<file path="config.mk">
export PLATFORM = ihp-sg13g2
export DESIGN_NAME = fifo_wr_arb_ctrl
export DESIGN_NICKNAME = d
export VERILOG_FILES = /design/src/rtl/fifo_wr_arb_ctrl.sv
export SDC_FILE = /design/constraint.sdc
export NUM_CORES = 1
export LEC_CHECK = 0
export BUFFER_PORTS_ARGS = -buffer_cell sg13g2_buf_2
export CAP_MARGIN = 10
export CORE_MARGIN = 18
export CORE_UTILIZATION = 30
export DETAILED_ROUTE_END_ITERATION = 16
export PLACE_DENSITY_LB_ADDON = 0.2
export SYNTH_ARGS = -nofsm -noshare
export SYNTH_HDL_FRONTEND = slang
export SYNTH_SLANG_ARGS = --single-unit
</file>
<file path="constraint.sdc">
create_clock -name i_clk -period 2.8 [get_ports i_clk]
set_input_delay 0.42 -clock i_clk [delete_from_list [all_inputs] [get_ports i_clk]]
set_output_delay 0.42 -clock i_clk [all_outputs]
set_load 0.01 [all_outputs]
</file>
<file path="src/rtl/fifo_wr_arb_ctrl.sv">
// Write-port arbiter and pointer/flag controller for an external fifo_mem array.
// Optional sticky underflow/overflow flags are enabled with `define FIFO_ERR_FLAGS_EN.
module fifo_wr_arb_ctrl #(
    parameter int DATASIZE = 8,
    parameter int ADDRSIZE = 4
) (
    input  logic                i_clk,
    input  logic                i_rst,
    input  logic                i_req0,
    input  logic [DATASIZE-1:0] i_data0,
    output logic                o_gnt0,
    input  logic                i_req1,
    input  logic [DATASIZE-1:0] i_data1,
    output logic                o_gnt1,
    input  logic                i_rd_en,
    output logic                o_wr_en,
    output logic [ADDRSIZE-1:0] o_wr_addr,
    output logic [DATASIZE-1:0] o_wr_data,
    output logic [ADDRSIZE-1:0] o_rd_addr,
    output logic                o_full,
    output logic                o_empty,
    output logic [ADDRSIZE:0]   o_count
`ifdef FIFO_ERR_FLAGS_EN
    ,
    input  logic                i_err_clr,
    output logic                o_udf_err,
    output logic                o_ovf_err
`endif
);

    logic [ADDRSIZE:0] wr_ptr_q, wr_ptr_d;
    logic [ADDRSIZE:0] rd_ptr_q, rd_ptr_d;
    logic [ADDRSIZE:0] count_q, count_d;
    logic              full_q, full_d;
    logic              empty_q, empty_d;
    logic              last_gnt_q, last_gnt_d;
    logic              gnt0, gnt1;
    logic              push, pop;

    // Round-robin: on contention the producer that did not win last time is served.
    always_comb begin
        gnt0 = 1'b0;
        gnt1 = 1'b0;
        if (!i_rst && !full_q) begin
            if (i_req0 && i_req1) begin
                gnt0 = last_gnt_q;
                gnt1 = ~last_gnt_q;
            end else if (i_req0) begin
                gnt0 = 1'b1;
            end else if (i_req1) begin
                gnt1 = 1'b1;
            end
        end
    end

    always_comb begin
        push       = gnt0 | gnt1;
        pop        = i_rd_en & ~empty_q & ~i_rst;
        wr_ptr_d   = wr_ptr_q + {{ADDRSIZE{1'b0}}, push};
        rd_ptr_d   = rd_ptr_q + {{ADDRSIZE{1'b0}}, pop};
        last_gnt_d = push ? gnt1 : last_gnt_q;
        // Flags come from next-state pointers so they are valid right after the edge.
        empty_d    = (wr_ptr_d == rd_ptr_d);
        full_d     = (wr_ptr_d[ADDRSIZE] != rd_ptr_d[ADDRSIZE]) &&
                     (wr_ptr_d[ADDRSIZE-1:0] == rd_ptr_d[ADDRSIZE-1:0]);
        count_d    = wr_ptr_d - rd_ptr_d;
    end

    always_ff @(posedge i_clk) begin
        if (i_rst) begin
            wr_ptr_q   <= '0;
            rd_ptr_q   <= '0;
            count_q    <= '0;
            full_q     <= 1'b0;
            empty_q    <= 1'b1;
            last_gnt_q <= 1'b1;
        end else begin
            wr_ptr_q   <= wr_ptr_d;
            rd_ptr_q   <= rd_ptr_d;
            count_q    <= count_d;
            full_q     <= full_d;
            empty_q    <= empty_d;
            last_gnt_q <= last_gnt_d;
        end
    end

    genvar gi;
    generate
        for (gi = 0; gi < DATASIZE; gi++) begin : g_wdata
            assign o_wr_data[gi] = (gnt0 & i_data0[gi]) | (gnt1 & i_data1[gi]);
        end
    endgenerate

    assign o_gnt0    = gnt0;
    assign o_gnt1    = gnt1;
    assign o_wr_en   = push;
    assign o_wr_addr = wr_ptr_q[ADDRSIZE-1:0];
    assign o_rd_addr = rd_ptr_q[ADDRSIZE-1:0];
    assign o_full    = full_q;
    assign o_empty   = empty_q;
    assign o_count   = count_q;

`ifdef FIFO_ERR_FLAGS_EN
    logic udf_q, udf_d;
    logic ovf_q, ovf_d;

    // A new error in the same cycle as a clear must survive the clear.
    always_comb begin
        udf_d = (i_rd_en & empty_q) | (udf_q & ~i_err_clr);
        ovf_d = ((i_req0 | i_req1) & full_q) | (ovf_q & ~i_err_clr);
    end

    always_ff @(posedge i_clk) begin
        if (i_rst) begin
            udf_q <= 1'b0;
            ovf_q <= 1'b0;
        end else begin
            udf_q <= udf_d;
            ovf_q <= ovf_d;
        end
    end

    assign o_udf_err = udf_q;
    assign o_ovf_err = ovf_q;
`endif

endmodule

</file>
# Word-level counts from Yosys, hierarchy flattened
# Cells that the tools add are included.
totals:
  register_bits: 18
  in_bits: 21
  output_inout_bits: 26
  elab_cells: 54
op_classes:
  n_addsub: 3
  n_eq_ne: 3
  muxes: 7
  bitwise_logic: 30
  n_reduce_logical: 5
op_table:
  columns: ["cell", "count"]
  rows:
  - ["bitwise AND 1 bit", 18]
  - ["adder 5 x 1 -> 5 bit", 2]
  - ["OR 1 bit", 9]
  - ["2-to-1 mux 1 bit", 7]
  - ["== test 5 bit", 1]
  - ["subtractor 5 bit", 1]
  - ["== test 4 bit", 1]
  - ["logical AND 1 bit", 3]
  - ["inverter 1 bit", 3]
  - ["zero test 1 bit", 2]
  - ["inequality test 1 bit", 1]

# Longest topological paths before layout
depth:
  word_depth: 8
  depth_mapped: 10
  ltp_nobuf: 8

# Worst setup path after synthesis
# OpenSTA, ideal clock, no wires.
synth_timing:
  path_type: "input-to-reg"
  start: "input port i_rst"
  end: "register count_q[4] (netlist: o_count[4])"
  setup_time_ns: 0.122
  t_arrival_ns: 1.654
  required_ns: 2.678
  slack_ns: 1.024
  path_stages: 9
  path_cell_list: "or2_1 > buf_4 > nor2_1 > a21oi_1 > a221oi_1 > buf_1 > o21ai_1 > a221oi_1 > mux2_1"
synth_between:
  elab_chain_len: 6
  elab_cells_between_ends: 10
  cone_classes: "add/sub (3); mux (2); bitwise (3); reduce/logical (2)"
synth_lines:
  columns: ["item", "line", "source"]
  rows:
  - ["start, declared", "8", "input logic i_rst,"]
  - ["zero test 1 bit (*)", "44", "if (!i_rst && !full_q) begin"]
  - ["logical AND 1 bit (*)", "44", null]
  - ["2-to-1 mux 1 bit", "44", null]
  - ["OR 1 bit (*)", "57", "push = gnt0 | gnt1;"]
  - ["via o_wr_en", "16", "output logic o_wr_en,"]
  - ["adder 5 x 1 -> 5 bit (*)", "59", "wr_ptr_d = wr_ptr_q + {{ADDRSIZE{1'b0}}, push};"]
  - ["subtractor 5 bit (*)", "66", "count_d = wr_ptr_d - rd_ptr_d;"]
  - ["end signal, assigned", "80", "count_q <= count_d;"]
  - ["end, declared", "33", "logic [ADDRSIZE:0] count_q, count_d;"]
# The timed path passes the listed nets; every way through them passes the cells marked *.
# A chain may end at the register's enable or synchronous reset.

# Worst setup path in the final report
layout_timing:
  start: "input port i_rst"
  end: "register count_q[4] (netlist: o_count[4])"
layout_between:
  elab_chain_len: 6
  elab_cells_between_ends: 10
  cone_classes: "add/sub (3); mux (2); bitwise (3); reduce/logical (2)"
layout_lines:
  columns: ["item", "line"]
  rows:
  - ["zero test 1 bit", "44"]
  - ["logical AND 1 bit", "44"]
  - ["2-to-1 mux 1 bit", "44"]
  - ["OR 1 bit", "57"]
  - ["adder 5 x 1 -> 5 bit", "59"]
  - ["subtractor 5 bit", "66"]
# Several ways; a longest one is shown, not always the timed one.

==> results by group <==
Critical path
  – Crit Path Class: input pin to flip-flop
  – CP Launch Type: input pin
  – R2R setup slack: 0.99 ns
  – Worst-path fanout max: 7
  – Crit path DAT: 1.97 ns
  – Critical Path Sink Type: flip-flop
  – WP data required: 2.87 ns
  – RR Startpoint: o_full$_SDFF_PP0_
  – Worst Setup SP: i_rst

Synth
  – Syn_area_per_cell: 14.2 sq um
  – Post-synthesis register bit count: 18
  – Mapped Area: 2240 sq um
  – Sequential element share of the synthesized area: 39.5%
  – Top_reg_cell synth: dfrbpq_1
  – Syn. warnings: 1
  – Post-Synthesis Cells: 157
  – Post-synthesis cell type count: 26

Layout
  – Ant. Diodes: 0
  – FILL cells: 476
  – Nets: 241
  – Layout cell share with drive strength beyond 1: 24.5%
  – P&R area growth vs syn: 25.3%

Detailed routing
  – Vias per inst: 5.29
  – Vias: 1163
  – Wire per inst: 21.4 microns
  – Final wirelength: 4.71 mm
  – Initial DRC count: 89
  – Final ANT Viol Nets: 0
  – DR pass1 iterations: 4
  – Drt drc: 0

Floorplanning
  – Core Region: 7150 sq um
  – Die X: 122 microns
  – Row cnt: 22
  – Die H: 122 microns
  – DIE AREA: 15000 sq um
  – Well Taps: 0
  – Starting Density: 31.3%
  – I/O pin total: 47

Clock tree
  – H-tree levels: 2
  – Post-cts resize count: 0
  – Postcts setup bufs: 0
  – Clk sinks: 18
  – Root Driver: buf_4
  – Maximum root-to-sink buffer count: 2
  – CTS clock-pin slew for the worst setup and hold paths: 0.04 ns
  – Clock Latency Late Sink: 0.19 ns
  – CTS tree: built
  – CTS Buf Count: 5
  – Hold-fix buffers at CTS: 0

GRT
  – Initial antenna violation count: 0
  – GRT overflow: 0
  – Largest net degree at the start of global routing: 9
  – Number of global-route vias before repair: 1192
  – First-pass GRT wire length: 7.34 mm
  – Gr usage total: 4.49%

Hold path
  – Hold_sp: rd_ptr_q[4]$_SDFF_PP0_
  – HP Class: flip-flop to flip-flop

STA
  – Final hold violation count: 0
  – Max Fclk: 526 MHz
  – Fin Hold WS: 0.387 ns
  – Minimum clock period: 1.90 ns
  – Final setup violation count: 0
  – Setup TNS: 0 ns
  – Pins over their fanout limit: 0
  – Slew Viols, Final: 0
  – Clk_skew: 0.00340 ns
  – Worst Tran Pin Value: 0.506 ns
  – RSZ-0062 raised after global routing: no
  – Rel. slew slack: 79.8%
  – Final Cycle Share: 68.0%

Pwr
  – P per Cell Area: 215 nW/um^2
  – Max VDD drop: 0.000693 V
  – Total power draw: 0.603 mW
  – Pleak: 279 nW

Outcome
  – Status: finished, final reports clean

Placement
  – Port Buffers: 46
  – GPL Wtd Cong: 0.447
  – Hpwl dp: 3.86 mm

Flow run
  – Maxcap violations: 0
## layout by cell type (no fill, tap or decap), types with 6 or more instances in the layout
master and count:
a22oi_1 11, buf_1 6, buf_2 46, dfrbpq_1 18, inv_1 14, nand2_1 6
nor2_1 28, o21ai_1 9, tiehi 18, xnor2_1 14
## layer usage
metal	vias up	share of wire (%)	track usage, %	routed length (microns)
Metal1	645	-	-	-
Metal2	500	51	11.3	2390
Metal3	18	48	7.04	2250
Metal4	0	1.4	0.128	66
Metal5	-	0	0	0
## worst paths after layout
kind                             to  depth (start not counted)
max           o_count[4]$_SDFF_PP0_                          8
min          rd_ptr_q[4]$_SDFF_PP0_                          2
max reg2reg   o_count[4]$_SDFF_PP0_                          7
min reg2reg  rd_ptr_q[4]$_SDFF_PP0_                          2
## sequential cells by signal, indices dropped and copies added, names as in the netlist
name	cells
last_gnt_q	1
o_empty	1
rd_ptr_q	5
o_full	1
o_count	5
wr_ptr_q	5
## per-stage QoR
stage          util (%)  instances  setup slack (ns)  instance area, sq um
6_report           39.2        220             0.897                  2800
5_1_grt            39.2        220             0.762                  2800
4_1_cts            39.2        220             0.915                  2800
3_5_place_dp       38.0        213             0.708                  2720
3_3_place_gp       38.0        213             0.711                  2720
2_1_floorplan         -        174              1.02                  2360
## cells by family (layout without fill, tap and decap cells)
| group | count (synthesis) | in the layout | share of synthesized area, % |
|---|---|---|---|
| AOI/OAI and AO/OA | 31 | 31 | 15.0 |
| other | 1 | 18 | 0.325 |
| xor gates and xnor gates | 19 | 19 | 12.3 |
| DFF | 18 | 18 | 39.5 |
| and+or+nand+nor | 62 | 62 | 24.6 |
| muxes | 1 | 1 | 0.812 |
| buffers and inverters | 25 | 71 | 7.47 |
## report_power, final
| part | internal (mW) | total, mW | switching, mW |
|---|---|---|---|
| combinational | 0.0467 | 0.100 | 0.0536 |
| sequential | 0.366 | 0.374 | 0.00792 |
| clock | 0.0677 | 0.129 | 0.0614 |
## critical path, stage by stage
cell      delay (ns)
buf_2           0.08
or2_1           0.17
nor2_1          0.25
a21oi_1         0.13
a221oi_1        0.38
o21ai_1         0.14
a221oi_1        0.21
mux2_1          0.19
## synthesized netlist by cell type (all sizes together), types with 5 or more instances
library cell	instances	area, sq um
o21ai	9	81.6
a22oi	11	119
buf	13	102
xor2	5	72.6
nor2	29	214
nor2b	5	45.4
nand2	6	43.5
a221oi	5	72.6
dfrbpq	18	882
xnor2	14	203
inv	12	65.3
## cell type report
type                       instances  area [sq um]  area share [%]
multi-input combinational        113          1180            42.1
sequential                        18           882            31.5
timing repair buffer              52           461            16.5
tie                               18           131            4.66
clock buffer                       5          72.6            2.59
inverter                          12          65.3            2.33
clock inverter                     2          10.9           0.389
Note: power is estimated with default switching activity, not from simulation.
